===== src/rtl/seven_seg_pkg.sv =====
// Shared seven-segment definitions: hex glyph table (active-high g..a), blank
// pattern and the capture FSM state type.
package seven_seg_pkg;

  localparam logic [6:0] SEG_HEX [0:15] = '{
    7'h3F, 7'h06, 7'h5B, 7'h4F, 7'h66, 7'h6D, 7'h7D, 7'h07,
    7'h7F, 7'h6F, 7'h77, 7'h7C, 7'h39, 7'h5E, 7'h79, 7'h71
  };

  localparam logic [6:0] SEG_BLANK = 7'h00;

  typedef enum logic {
    IDLE    = 1'b0,
    GOT_LSB = 1'b1
  } state_e;

endpackage


===== src/rtl/seven_seg_unhex.sv =====
// Combinational glyph decoder: active-high segment pattern -> {hit, nibble}.
module seven_seg_unhex
  import seven_seg_pkg::*;
(
  input  logic [6:0] pattern,
  output logic       hit,
  output logic [3:0] nibble
);

  always_comb begin
    hit    = 1'b0;
    nibble = '0;
    for (int unsigned i = 0; i < 16; i++) begin
      if (pattern == SEG_HEX[i]) begin
        hit    = 1'b1;
        nibble = 4'(i);
      end
    end
  end

endmodule


===== src/rtl/seven_seg_capture.sv =====
// Receiver for the multiplexed two-digit seven-segment bus: debounces each
// digit, decodes it and reassembles the displayed byte {msb, lsb}.
module seven_seg_capture
  import seven_seg_pkg::*;
#(
  parameter int unsigned STABLE_CYCLES  = 4,
  parameter int unsigned TIMEOUT_CYCLES = 4096
) (
  input  logic       CLK,
  input  logic       reset,
  input  logic [7:0] seg_in,
  output logic [7:0] dout,
  output logic       valid,
  output logic       err,
  output logic       timeout
);

  localparam int unsigned RUN_W = $clog2(STABLE_CYCLES + 1);
  localparam int unsigned TMO_W = $clog2(TIMEOUT_CYCLES);
  localparam logic [RUN_W-1:0] RUN_MAX = RUN_W'(STABLE_CYCLES);
  localparam logic [TMO_W-1:0] TMO_MAX = TMO_W'(TIMEOUT_CYCLES - 1);

  logic [7:0]       seg_q, seg_d;
  logic [RUN_W-1:0] run_len_q, run_len_d;
  logic             accept_q, accept_d;
  state_e           state_q, state_d;
  logic [3:0]       lsb_q, lsb_d;
  logic [TMO_W-1:0] tmo_q, tmo_d;
  logic [7:0]       dout_q, dout_d;
  logic             valid_q, valid_d;
  logic             err_q, err_d;
  logic             timeout_q, timeout_d;

  logic [6:0] pattern;
  logic       hit;
  logic [3:0] nibble;

  assign pattern = ~seg_q[6:0];

  seven_seg_unhex u_unhex (
    .pattern (pattern),
    .hit     (hit),
    .nibble  (nibble)
  );

  // run_len_d is the age of seg_q after this edge; accept is registered so the
  // FSM decodes seg_q, which is guaranteed still to hold the accepted value.
  always_comb begin
    seg_d = seg_in;
    if (seg_in != seg_q)       run_len_d = RUN_W'(1);
    else if (run_len_q != RUN_MAX) run_len_d = run_len_q + RUN_W'(1);
    else                       run_len_d = run_len_q;
    accept_d = (run_len_d == RUN_MAX) && (run_len_q != RUN_MAX);
  end

  always_comb begin
    state_d   = state_q;
    lsb_d     = lsb_q;
    tmo_d     = '0;
    dout_d    = dout_q;
    valid_d   = 1'b0;
    err_d     = 1'b0;
    timeout_d = 1'b0;
    unique case (state_q)
      IDLE: begin
        if (accept_q && pattern != SEG_BLANK) begin
          if (!hit) begin
            err_d = 1'b1;
          end else if (seg_q[7]) begin
            lsb_d   = nibble;
            state_d = GOT_LSB;
          end
        end
      end
      GOT_LSB: begin
        // a blank accept is a non-event, so it neither resets nor masks the timeout
        if (accept_q && pattern != SEG_BLANK) begin
          if (!hit) begin
            err_d   = 1'b1;
            state_d = IDLE;
          end else if (seg_q[7]) begin
            lsb_d = nibble;
          end else begin
            dout_d  = {nibble, lsb_q};
            valid_d = 1'b1;
            state_d = IDLE;
          end
        end else if (tmo_q == TMO_MAX) begin
          timeout_d = 1'b1;
          state_d   = IDLE;
        end else begin
          tmo_d = tmo_q + TMO_W'(1);
        end
      end
      default: state_d = IDLE;
    endcase
  end

  always_ff @(posedge CLK) begin
    if (reset) begin
      seg_q     <= '0;
      run_len_q <= '0;
      accept_q  <= 1'b0;
      state_q   <= IDLE;
      lsb_q     <= '0;
      tmo_q     <= '0;
      dout_q    <= '0;
      valid_q   <= 1'b0;
      err_q     <= 1'b0;
      timeout_q <= 1'b0;
    end else begin
      seg_q     <= seg_d;
      run_len_q <= run_len_d;
      accept_q  <= accept_d;
      state_q   <= state_d;
      lsb_q     <= lsb_d;
      tmo_q     <= tmo_d;
      dout_q    <= dout_d;
      valid_q   <= valid_d;
      err_q     <= err_d;
      timeout_q <= timeout_d;
    end
  end

  assign dout    = dout_q;
  assign valid   = valid_q;
  assign err     = err_q;
  assign timeout = timeout_q;

endmodule


===== config.mk =====
export PLATFORM = ihp-sg13g2
export DESIGN_NAME = seven_seg_capture
export DESIGN_NICKNAME = d
export VERILOG_FILES = /design/src/rtl/seven_seg_pkg.sv /design/src/rtl/seven_seg_unhex.sv /design/src/rtl/seven_seg_capture.sv
export SDC_FILE = /design/constraint.sdc
export NUM_CORES = 1
export LEC_CHECK = 0
export BUFFER_PORTS_ARGS = -buffer_cell sg13g2_buf_2
export CAP_MARGIN = 15
export CORE_UTILIZATION = 53
export DETAILED_ROUTE_END_ITERATION = 6
export MAX_ROUTING_LAYER = Metal4
export PLACE_DENSITY = 0.77
export REMOVE_ABC_BUFFERS = 1
export SLEW_MARGIN = 20
export SYNTH_ARGS = -nofsm -noshare
export SYNTH_HDL_FRONTEND = slang
export SYNTH_HIERARCHICAL = 1
export SYNTH_SLANG_ARGS = --single-unit
export TNS_END_PERCENT = 10

===== constraint.sdc =====
create_clock -name CLK -period 1.34 [get_ports CLK]
set_input_delay 0.134 -clock CLK [delete_from_list [all_inputs] [get_ports CLK]]
set_output_delay 0.134 -clock CLK [all_outputs]
set_load 0.01 [all_outputs]

### Yosys cells after proc, flatten, opt, wreduce, memory -nomap -nowiden

Cells that the tools add are included.

* output and inout bits: 11
* memories: 0
* logic and storage cells: 91
* bits in writable memories: 0
* ROM bits: 0
* bits in latches: 0
* register bits: 40

* eq/ne operators: 20
* reduce and logical (&&, ||, !) cells: 9
* divide/modulo/power cells: 0
* shifts and indexed selects: 0
* multipliers: 0
* add/subtract/negate cells: 2
* magnitude comparators: 0
* bitwise gates (word level): 5
* mux-type cells: 45

Operators with widths (number)
* equality test 7 bit, second input constant: 12
* two-way mux 4 bit: 11
* two-way mux 1 bit: 25
* two-way mux 3 bit: 6
* equality test 7 x 3 -> 1 bit, second input constant: 2
* equality test 7 x 6 -> 1 bit, second input constant: 2
* adder 12 x 1 -> 12 bit, second input constant: 1
* equality test 12 bit, second input constant: 1
* inequality test 8 bit: 1
* OR reduction 4 bit: 2
* NOT 7 bit: 1
* nonzero test 7 bit: 1
* two-way mux 2 bit: 2
* NOT 1 bit: 4
* AND reduction 4 bit: 1
* adder 3 x 1 -> 3 bit, second input constant: 1
* equality test 3 bit, second input constant: 1
* inequality test 3 bit, second input constant: 1
* AND reduction 3 bit: 1
* OR reduction 3 bit: 1
* logical AND 1 bit: 2
* one-hot mux 1 bit (2 select lines): 1
* OR reduction 2 bit: 1

### Longest topological paths before layout

Gate-level depths: netlist of run 1.

* word-level depth: 21
* mapped depth: 11
* mapped depth without buffers: 9

### Modules after synthesis

Netlist of run 1, hierarchy kept.

By module, submodules not included
* seven_seg_capture: sequential area each 1959.6 sq um, cells each 176, instances 1, area each 3318.5 sq um
* seven_seg_unhex: sequential area each 0.0 sq um, cells each 64, instances 1, area each 733.0 sq um

### Worst setup path after synthesis of run 1

No wires, ideal clock.

* kind: register to register
* start: register seg_q[5]
* end: register dout_q[1] (netlist: dout[1])
* slack: -97 ps
* buffers on the path: 3
* required time: 1213 ps
* stages on the path, launching flop included: 12
* data arrival time: 1310 ps
* library setup time: 127 ps
* cell sequence: dfrbpq_1 > inv_1 > buf_16 > nand3b_1 > nor4_2 > inv_1 > nand4_1 > buf_1 > nand4_1 > buf_1 > o21ai_1 > a21oi_1

* word-level cells in the longest chain between the ends: 19
* elaborated cells between the ends (all ways): 36
* those cells by class: 16 x eq/ne; 16 x mux; 1 x bitwise; 3 x reduce/logical

Ends and longest elaborated chain
* from (decl): RTL line seven_seg_capture.sv:23 `logic [7:0] seg_q, seg_d;`
* from (signal assigned): RTL line seven_seg_capture.sv:112 `seg_q <= seg_d;`
* NOT 7 bit *: RTL line seven_seg_capture.sv:38 `assign pattern = ~seg_q[6:0];`
* named net pattern[5]: RTL line seven_seg_capture.sv:34 `logic [6:0] pattern;`
* equality test 7 x 6 -> 1 bit: RTL line seven_seg_unhex.sv:14 `if (pattern == SEG_HEX[i]) begin`
* two-way mux 1 bit (15 in series): RTL line seven_seg_unhex.sv:14
* two-way mux 1 bit *: RTL line seven_seg_unhex.sv:14
* named net hit: RTL line seven_seg_capture.sv:35 `logic hit;`
* AND reduction 4 bit (no line) *
* to (signal assigned): RTL line seven_seg_capture.sv:118 `dout_q <= dout_d;`
* to (decl): RTL line seven_seg_capture.sv:29 `logic [7:0] dout_q, dout_d;`

Mark *: on every way through the listed nets, which the timed path passes. The rest lies on a longest branch.
A chain may end at the register's enable or synchronous reset.

### Worst setup path in the final report of run 1

* start: register seg_q[5]
* end: register valid_q (netlist: valid)

* word-level cells in the longest chain between the ends: 20
* elaborated cells between the ends (all ways): 38
* those cells by class: 16 x eq/ne; 16 x mux; 3 x bitwise; 3 x reduce/logical

Ends and longest elaborated chain
* NOT 7 bit *: RTL line seven_seg_capture.sv:38
* named net pattern[5]: RTL line seven_seg_capture.sv:34
* equality test 7 x 6 -> 1 bit: RTL line seven_seg_unhex.sv:14
* two-way mux 1 bit (15 in series): RTL line seven_seg_unhex.sv:14
* two-way mux 1 bit *: RTL line seven_seg_unhex.sv:14
* named net hit: RTL line seven_seg_capture.sv:35
* NOT 1 bit (no line) *
* OR reduction 4 bit (no line) *
* to (signal assigned): RTL line seven_seg_capture.sv:119 `valid_q <= valid_d;`
* to (decl): RTL line seven_seg_capture.sv:30 `logic valid_q, valid_d;`

Marks and branches as above.

==> summary.md, run 1 <==
| Metric | Value |
|---|---|
| Post-Route WL | `6910 um` |
| Outcome | `finished, violations left` |
| H-tree level count | `3` |
| Final Non-Filler Cells | `359` |
| Simple-Gate Fraction of Synth Area | `26.5%` |
| Slew Limit Fails | `0` |
| Worst Path Arrival | `1570 ps` |
| Most common cell after layout, fill and taps aside | `buf_1` |
| Hpwl dp | `5070 um` |
| Startpoint type of the worst setup path | `register` |
| Critical path's top delay family | `simple AND/OR/NAND/NOR gates` |
| Tot GR Track Use | `8.85%` |
| ANT cells | `0` |
| Max Fclk | `675 MHz` |
| Type of element capturing the critical path | `register` |
| CTS Hold Bufs | `0` |
| Largest area contributor in the netlist | `dfrbpq_1` |
| Die width | `122 um` |
| R2R setup slack | `-140 ps` |
| Clk_skew | `7.68 ps` |
| Vias in the first global route | `1,981` |
| R2r endpoint | `valid$_SDFF_PP0_` |
| Layout net count | `371` |
| Share of cells above drive strength 1 | `16.4%` |
| Leak | `163 nW` |
| CTS Buf Count | `9` |
| Initial Util | `56.1%` |
| First-pass GRT wire length | `11,000 um` |
| Slowest cell on crit path | `nor3_1` |
| Tightest Pin Transition | `359 ps` |
| Reg2reg start | `seg_q[5]$_SDFF_PP0_` |
| Crit share post-route | `111%` |
| Worst-Skew Late Latency | `220 ps` |
| Post-DRT Antenna Nets | `0` |
| RePlAce Congestion | `0.590` |
| N_taps | `0` |
| CP Depth | `12` |
| DR WL Metal4 | `288 um` |
| Area Overhead vs Synth | `24.0%` |
| Critical Path Sink | `valid$_SDFF_PP0_` |
| TritonCTS clock tree | `built` |
| Core Region | `7220 um^2` |
| CP required | `1430 ps` |
| Pwr per Cell Area | `462 nW/um^2` |
| Largest family of logic cells by synthesized area | `simple AND/OR/NAND/NOR gates` |
| Die H | `122 um` |
| Most frequent cells in the layout | `54 x buf_1, 40 x tiehi, 39 x dfrbpq_1` |
| Root Buffer | `buf_4` |
| Wl on Metal2 | `3820 um` |
| Row count | `22` |
| CP max FO | `5` |
| Synth top area share | `48.4%` |
| Clock period minus final worst setup slack | `1480 ps` |
| Final setup violation count | `14` |
| Total gr overflow | `0` |
| Post-Syn Area | `4050 um^2` |
| Ys Warns | `4` |
| Initial antenna violation count | `0` |
| Maxcap violations | `0` |
| Largest net degree at the start of global routing | `9` |
| Class of the worst hold path | `in -> reg` |
| DR vias | `1,995` |
| Synthesis-stage register bit count | `40` |
| CP peak stage delay | `210 ps` |
| Worst setup path start | `seg_q[5]$_SDFF_PP0_` |
| Max-slew headroom | `85.7%` |
| WP buf/inv | `6` |
| Mux share of post-synthesis cell area | `2.24%` |
| R2R cell count | `12` |
| Compound-Gate Fraction of Synth Area | `7.93%` |
| Remaining DRCs | `0` |
| Hold slack | `68.9 ps` |
| Slack of the critical path | `-142 ps` |
| Violated checks | `negative setup slack` |
| Max Root-Sink Buffers | `2` |
| Seq/Total Area, Yosys | `48.4%` |
| Synth area leaders | `dfrbpq_1 48%, xnor2_1 5.0%, nand4_1 4.6%` |
| Fillers | `346` |
| Average size of a mapped cell | `16.9 um^2` |
| DR pass1 iterations | `4` |
| Count of cell types in the netlist | `32` |
| Pins over their fanout limit | `0` |
| # clock sinks | `40` |
| VDD IR max | `0.00430 V` |
| Cell Chain, Critical Path | `inv_4 > buf_1 > nand3_1 > nor3_1 > nor3_2 > nand4_1 > buf_2 > nand4_1 > buf_1 > buf_1 > buf_2 > nor3_2` |
| Final Hold Fails | `0` |
| Routed wl Metal3 | `2790 um` |
| XOR/XNOR Fraction of Synth Area | `7.52%` |
| Drt via density | `5.56` |
| Synth Instances | `240` |
| DR WL/cell | `19.2 um` |
| Predominant post-synthesis flop cell | `dfrbpq_1` |
| Hold Path Stages | `2` |
| Setup WS pre-CTS | `-133 ps` |
| Placed cell count | `335` |
| Most Frequent Cell on Critical Path | `buf_1` |
| Critical path class | `reg -> reg` |
| Port bufs | `20` |
| Die Area | `15,000 um^2` |
| RSZ-0062 raised after global routing | `true` |
| I/O pins | `21` |
| Initial drt markers | `144` |
| Clk slew on worst S/H paths | `50 ps` |
worst reg2reg max path, stage delays in order (launching register included):
cell and delay [ps]:
dfrbpq_2 200, inv_4 40, buf_1 70, nand3_1 140
nor3_1 210, nor3_2 80, nand4_1 60, buf_2 90
nand4_1 130, buf_1 110, buf_1 80, buf_2 80
nor3_2 60
cells in the mapped netlist, drive strengths merged, types with 2 or more instances:
cell type	number
a21oi	13
a221oi	2
and2	3
and3	6
and4	5
buf	13
dfrbpq	40
inv	16
mux2	5
nand2	8
nand2b	5
nand3	11
nand3b	2
nand4	17
nor2	21
nor2b	17
nor3	9
nor4	5
o21ai	18
xnor2	14
xor2	7
registers in the layout, indices dropped and copies added (netlist names):
register,count
timeout,1
lsb_q,4
state_q,1
seg_q,8
dout,8
valid,1
tmo_q,12
accept_q,1
run_len_q,3
err,1
per-stage QoR:
stage | TNS [ps] | total power, mW | instance area, um^2 | utilization [%]
final | -1710 | 2.32 | 5020 | 69.5
after global routing | -3650 | 2.40 | 5020 | 69.5
after CTS | -814 | 2.31 | 4920 | 68.1
after detailed placement | -1300 | 1.81 | 4670 | 64.7
after global placement | -654 | 1.80 | 4670 | 64.7
after floorplan | -4050 | 1.74 | 4130 | -
routing by layer:
| metal | GRT usage, % | part of all wire (%) | vias up |
|---|---|---|---|
| Metal4 | 0 | 4.2 | 0 |
| Metal1 | - | - | 1065 |
| Metal5 | - | 0 | - |
| Metal3 | 9.45 | 40 | 68 |
| Metal2 | 16.9 | 55 | 862 |
cell type report:
| class | instances | area, um^2 | area share [%] |
|---|---|---|---|
| flip-flops and latches | 40 | 1960 | 39.1 |
| repair buffers | 84 | 699 | 13.9 |
| inverters | 16 | 103 | 2.06 |
| tie cells | 40 | 290 | 5.78 |
| multi-input cells | 170 | 1840 | 36.6 |
| clock buffers | 9 | 131 | 2.60 |
logic make-up after synthesis:
logic type	Yosys count
AO/OA/AOI/OAI	34
XOR/XNOR	21
buffers and inverters	29
flip-flops	40
multiplexers	5
other	1
AND/OR/NAND/NOR	110
power breakdown:
group | total, mW | switching (mW) | internal, mW
combinational | 0.187 | 0.108 | 0.0797
clock | 0.504 | 0.257 | 0.246
sequential | 1.63 | 0.00580 | 1.62
total | 2.32 | 0.371 | 1.95
worst min path at each step:
stage,start,endpoint,slack (ps)
after floorplan,reset,lsb_q[0]$_SDFFE_PP0P_,180
after global routing,seg_in[4],seg_q[4]$_SDFF_PP0_,50
after global placement,dout[6]$_SDFFE_PP0P_,dout[6]$_SDFFE_PP0P_,300
after detailed placement,seg_in[4],seg_q[4]$_SDFF_PP0_,300
final,seg_in[4],seg_q[4]$_SDFF_PP0_,70
after CTS,seg_in[4],seg_q[4]$_SDFF_PP0_,60
repair_timing:
item | CTS | global route
gates cloned | 0 | 0
setup endpoints to repair | 13 | 24
gates resized for setup | 10 | 16
pin swaps | 13 | 7
setup buffers | 10 | 5
(Power assumes the default switching activity.)
==> run 2: changes to the inputs <==
CELL_PAD_IN_SITES_DETAIL_PLACEMENT = 1   (was not set)
CELL_PAD_IN_SITES_GLOBAL_PLACEMENT = 2   (was not set)
CORE_UTILIZATION = 36   (was 53)
CTS_BUF_LIST = sg13g2_buf_16   (was not set)
PLACE_DENSITY = not set   (was 0.77)
PLACE_DENSITY_LB_ADDON = 0.1   (was not set)
==> run 2 against run 1 <==
Effect of this change:
- the flow still finishes with violations (negative setup slack)
- power is 37% higher
- utilization is 21 points lower
- register-to-register slack hardly changed
- clock-buffer cell count stayed put
- critical endpoint is now dout[0]$_SDFFE_PP0P_
==> summary.md, run 2 (same netlist as run 1, synthesis figures left out) <==
| Metric | Value |
|---|---|
| Outcome | `finished, violations left` |
| Violated checks | `negative setup slack` |
| Initial Util | `37.6%` |
| Clk_skew | `4.13 ps` |
| Most Frequent Cell on Critical Path | `buf_1` |
| Post-Route WL | `7510 um` |
| TritonCTS clock tree | `built` |
| Setup TNS | `-1880 ps` |
| Maxcap violations | `0` |
| Max Root-Sink Buffers | `2` |
| Slack of the critical path | `-153 ps` |
| Row count | `27` |
| Clock Power Share | `42.6%` |
| Drt via density | `5.23` |
| First-pass GRT wire length | `12,300 um` |
| Die H | `141 um` |
| Most frequent cells in the layout | `52 x buf_1, 40 x tiehi, 38 x dfrbpq_1` |
| Root Buffer | `buf_16` |
| CTS Buf Count | `9` |
| Clock period minus final worst setup slack | `1490 ps` |
| Final instance area | `5270 um^2` |
| Max Fclk | `670 MHz` |
| Most common cell after layout, fill and taps aside | `buf_1` |
| RePlAce Congestion | `0.589` |
| Gate power share | `6.0%` |
| H-tree level count | `3` |
| Final Hold Fails | `0` |
| Fillers | `759` |
| Clk slew on worst S/H paths | `20 ps` |
| Type of element capturing the critical path | `register` |
| Worst Path Arrival | `1530 ps` |
| Max reg flops | `12` |
| Initial drt markers | `109` |
| Hold Path Stages | `2` |
| Hold slack | `143 ps` |
| Pint | `2.69 mW` |
| Pwr per Cell Area | `605 nW/um^2` |
| R2R cell count | `13` |
| Largest net degree at the start of global routing | `9` |
| VDD IR max | `0.00549 V` |
| Critical path's top delay family | `simple AND/OR/NAND/NOR gates` |
| N_taps | `0` |
| WP buf/inv | `6` |
| Sw frac | `15.6%` |
| Leak | `339 nW` |
| Pins over their fanout limit | `0` |
| Tot GR Track Use | `7.59%` |
| CP max FO | `4` |
| Util after Layout | `48.9%` |
| DR vias | `1,882` |
| Post-DRT Antenna Nets | `0` |
| Crit share post-route | `111%` |
| Total gr overflow | `0` |
| CP required | `1380 ps` |
| Slew Limit Fails | `0` |
| DR WL/cell | `20.9 um` |
| RSZ-0062 raised after global routing | `true` |
| Cell Chain, Critical Path | `inv_2 > buf_2 > nand2b_1 > nor4_2 > nor3_1 > nand4_1 > buf_1 > buf_2 > nand4_1 > buf_1 > buf_1 > o21ai_1 > a21oi_1` |
| Port bufs | `20` |
| Final setup violation count | `14` |
| CP peak stage delay | `190 ps` |
| Area Overhead vs Synth | `30.0%` |
| I/O pins | `21` |
| DP Area | `4720 um^2` |
| Biggest register | `tmo_q` |
| Class of the worst hold path | `in -> reg` |
| Critical path class | `reg -> reg` |
| Layout net count | `372` |
| Initial antenna violation count | `0` |
| DR pass1 iterations | `4` |
| CP Depth | `13` |
| Max-slew headroom | `86.2%` |
| ANT cells | `0` |
| NetSw | `497 uW` |
| Part of the power in registers | `51.4%` |
| CTS Hold Bufs | `0` |
| Die Area | `19,900 um^2` |
| Tightest Pin Transition | `347 ps` |
| Hpwl dp | `5680 um` |
| # clock sinks | `40` |
| Share of cells above drive strength 1 | `16.1%` |
| Startpoint type of the worst setup path | `register` |
| Remaining DRCs | `0` |
| Vias in the first global route | `2,106` |
| Die width | `141 um` |
| Worst-Skew Late Latency | `160 ps` |
| Slowest cell on crit path | `nor4_2` |
| Core Region | `10,800 um^2` |
| Total power | `3.19 mW` |
==> run 2: layout make-up <==
cell class | instances | area, um^2 | share of cell area, %
tie cells | 40 | 290 | 5.51
flip-flops and latches | 40 | 1960 | 37.3
inverters | 16 | 111 | 2.10
clock buffers | 9 | 408 | 7.75
multi-input cells | 170 | 1810 | 34.3
repair buffers | 85 | 688 | 13.1
==> run 2: path summary, 6_finish.rpt <==
kind | slack [ps] | from | to
setup reg to reg | -150 | seg_q[0]$_SDFF_PP0_ | dout[0]$_SDFFE_PP0P_
hold / removal | 140 | reset | seg_q[7]$_SDFF_PP0_
hold reg to reg | 300 | dout[7]$_SDFFE_PP0P_ | dout[7]$_SDFFE_PP0P_
setup / recovery | -150 | seg_q[0]$_SDFF_PP0_ | dout[0]$_SDFFE_PP0P_
==> run 2: routing by layer <==
layer   share of wire, %  vias to the layer above  wire length, um  GRT usage (%)
Metal1                 -                     1066                -              -
Metal2                56                      806             4220           13.8
Metal3                43                       10             3230           8.66
Metal4              0.76                        0               57              0
Metal5                 0                        -                0              -
==> run 2: repair_timing <==
item                                    4_1_cts  5_1_grt
pin swaps                                    13        4
setup buffers                                10        2
endpoints found under the setup margin       14       20
resized for setup                            16        4
endpoints found under the hold margin         0        0
==> run 2: metrics by stage <==
step / std cells / setup slack (ps)
floorplan: 266 / -407
global placement: 339 / -164
detailed placement: 339 / -174
CTS: 358 / -109
global route: 360 / -266
finish: 360 / -153
==> run 2: power groups by stage <==
| stage | clock [mW] | sequential [mW] | combinational (mW) |
|---|---|---|---|
| after floorplan | 0 | 1.65 | 0.0924 |
| after global placement | 0 | 1.65 | 0.172 |
| after detailed placement | 0 | 1.65 | 0.175 |
| after CTS | 1.39 | 1.64 | 0.187 |
| after global routing | 1.44 | 1.64 | 0.213 |
| final | 1.36 | 1.64 | 0.191 |
==> run 3: changes to the inputs <==
CORE_UTILIZATION = 37   (was 36)
SETUP_SLACK_MARGIN = 0.4   (was not set)
SYNTH_HIERARCHICAL = not set   (was 1)
==> run 3 against run 2 <==
Effect of this change:
- the flow now finishes without violations
- clock-buffer cell count stayed put
- combinational power fell by 14%
- synthesized area shrank 4.3%
- critical path depth is 3 lower
- global-route usage decreased by 0.50 points
- clock power about the same
- fmax is 12% higher
- routed wire length down 8.0%
- power fell by 0.47%
- utilization rose by 2.4 points
==> summary.md, run 3 <==
| Metric | Value |
|---|---|
| CP peak stage delay | `210 ps` |
| Pins over their fanout limit | `0` |
| Slew Limit Fails | `0` |
| CP Depth | `10` |
| N_taps | `0` |
| Tot GR Track Use | `7.09%` |
| Tightest Pin Transition | `206 ps` |
| Final Hold Fails | `0` |
| Worst Path Arrival | `1380 ps` |
| Most frequent cell after synthesis | `dfrbpq_1` |
| Biggest register | `tmo_q` |
| Leak | `305 nW` |
| CTS Hold Bufs | `0` |
| DR WL/cell | `21.1 um` |
| Initial Util | `38.8%` |
| DR pass1 iterations | `4` |
| Maxcap violations | `0` |
| CP max FO | `6` |
| Largest family of logic cells by synthesized area | `simple AND/OR/NAND/NOR gates` |
| Post-Route WL | `6910 um` |
| DR vias | `1,680` |
| Pwr per Cell Area | `619 nW/um^2` |
| Synth Instances | `212` |
| Clk_skew | `2.44 ps` |
| Clk slew on worst S/H paths | `20 ps` |
| Remaining DRCs | `0` |
| Initial antenna violation count | `0` |
| Initial drt markers | `61` |
| Worst-Skew Late Latency | `160 ps` |
| Most frequent cells in the layout | `41 x buf_1, 40 x tiehi, 33 x dfrbpq_1, 33 x buf_2, 24 x nor2_1` |
| TritonCTS clock tree | `built` |
| Total gr overflow | `0` |
| Die H | `137 um` |
| Most common cell after layout, fill and taps aside | `buf_1` |
| ANT cells | `0` |
| Synth top area share | `50.5%` |
| Max Fclk | `748 MHz` |
| Slowest cell on crit path | `dfrbpq_2` |
| Mux share of post-synthesis cell area | `6.08%` |
| Most Frequent Cell on Critical Path | `buf_1` |
| XOR/XNOR Fraction of Synth Area | `8.24%` |
| Crit share post-route | `99.7%` |
| I/O pins | `21` |
| Synthesis-stage register bit count | `40` |
| Simple-Gate Fraction of Synth Area | `22.6%` |
| Type of element capturing the critical path | `register` |
| Final setup violation count | `0` |
| Hold Path Stages | `2` |
| Seq/Total Area, Yosys | `50.5%` |
| Placed cell count | `292` |
| Die width | `137 um` |
| Core Region | `10,000 um^2` |
| # clock sinks | `40` |
| WP buf/inv | `4` |
| H-tree level count | `3` |
| Max reg flops | `12` |
| Synth area leaders | `dfrbpq_1 51%, mux2_1 6.1%, xnor2_1 5.6%` |
| Area Overhead vs Synth | `32.2%` |
| Drt via density | `5.12` |
| RePlAce Congestion | `0.567` |
| Max-slew headroom | `91.8%` |
| Largest net degree at the start of global routing | `9` |
| Setup WS pre-CTS | `-52.9 ps` |
| Post-DRT Antenna Nets | `0` |
| Top cells by count, synth | `40 x dfrbpq_1, 24 x nor2_1, 23 x nor2b_1` |
| Hpwl dp | `4770 um` |
| CTS Buf Count | `9` |
| Share of cells above drive strength 1 | `20.7%` |
| VDD IR max | `0.00661 V` |
| Critical path class | `reg -> reg` |
| Layout net count | `340` |
| Vias in the first global route | `1,813` |
| Startpoint type of the worst setup path | `register` |
| Clock period minus final worst setup slack | `1340 ps` |
| Class of the worst hold path | `in -> reg` |
| Cell Chain, Critical Path | `buf_1 > nand3b_1 > a21oi_1 > o21ai_1 > nand4_1 > buf_2 > nand3_1 > buf_4 > buf_1 > mux2_1` |
| Compound-Gate Fraction of Synth Area | `5.38%` |
| Slack of the critical path | `3.87 ps` |
| Average size of a mapped cell | `18.3 um^2` |
| Final Non-Filler Cells | `328` |
| Port bufs | `20` |
| Count of cell types in the netlist | `34` |
| Post-Syn Area | `3880 um^2` |
| R2R cell count | `10` |
| Critical path's top delay family | `buffers and inverters` |
| Largest area contributor in the netlist | `dfrbpq_1` |
| CP required | `1380 ps` |
| Ys Warns | `1` |
| Max Root-Sink Buffers | `2` |
| Outcome | `completed` |
| Row count | `26` |
| RSZ-0062 raised after global routing | `true` |
| Die Area | `18,900 um^2` |
| Root Buffer | `buf_16` |
| First-pass GRT wire length | `10,800 um` |
| Predominant post-synthesis flop cell | `dfrbpq_1` |
run 3: changes by cell type after synthesis, sizes merged, moves of 4 or more:
| cell | delta |
|---|---|
| mux2 | +8 |
| o21ai | -12 |
| nand4 | -9 |
| nand3 | -6 |
| inv | -9 |
| nor3 | +4 |
| nor2b | +6 |
| nor4 | -4 |
| and3 | -5 |
run 3: area by class of cell:
cell class              count  area (um^2)
fillers                   689         4870
multi-input cells         151         1670
clock buffers               9          408
tie cells                  40          290
repair buffers             81          744
inverters                   7         38.1
flip-flops and latches     40         1970
run 3: final timing paths:
kind / slack (ps) / startpoint / endpoint
setup / recovery: 4 / seg_q[3]$_SDFF_PP0_ / lsb_q[3]$_SDFFE_PP0P_
hold / removal: 140 / seg_in[7] / seg_q[7]$_SDFF_PP0_
hold reg to reg: 320 / tmo_q[8]$_SDFF_PP0_ / tmo_q[8]$_SDFF_PP0_
setup reg to reg: 4 / seg_q[3]$_SDFF_PP0_ / lsb_q[3]$_SDFFE_PP0P_
run 3: cells by family (layout without fill, tap and decap cells):
kind of cell    after synthesis  count (layout)
simple gates                 95              95
flops                        40              40
xor+xnor                     22              22
compound gates               21              21
buf+inv                      20              97
mux                          13              13
other cells                   1              40
run 3: metrics by stage:
stage	area, um^2	power, mW	utilization (%)	hold WS [ps]	setup TNS (ps)
finish	5130	3.17	51.3	137	0
global route	5130	3.27	51.3	116	-999
CTS	5020	3.18	50.2	119	0
detailed placement	4390	1.78	43.8	297	-591
global placement	4390	1.78	43.8	296	0
floorplan	3930	1.73	-	187	-1570
run 3: layer usage:
layer,routed length [um],part of all wire (%),vias up,track usage [%]
Metal1,-,-,936,-
Metal2,3820,55,727,13.0
Metal3,2980,43,17,7.97
Metal4,109,1.6,0,0
Metal5,0,0,-,-
run 3: timing repair:
| item | in CTS | in global routing |
|---|---|---|
| pin swaps | 12 | 11 |
| gates resized for setup | 18 | 11 |
| setup endpoints to repair | 32 | 32 |
| setup buffers | 19 | 8 |
run 3: power by group:
part | total, mW | switching [mW] | internal (mW)
Combinational | 0.164 | 0.0870 | 0.0771
Clock | 1.36 | 0.386 | 0.974
Sequential | 1.65 | 0.0116 | 1.64
Total | 3.17 | 0.485 | 2.69
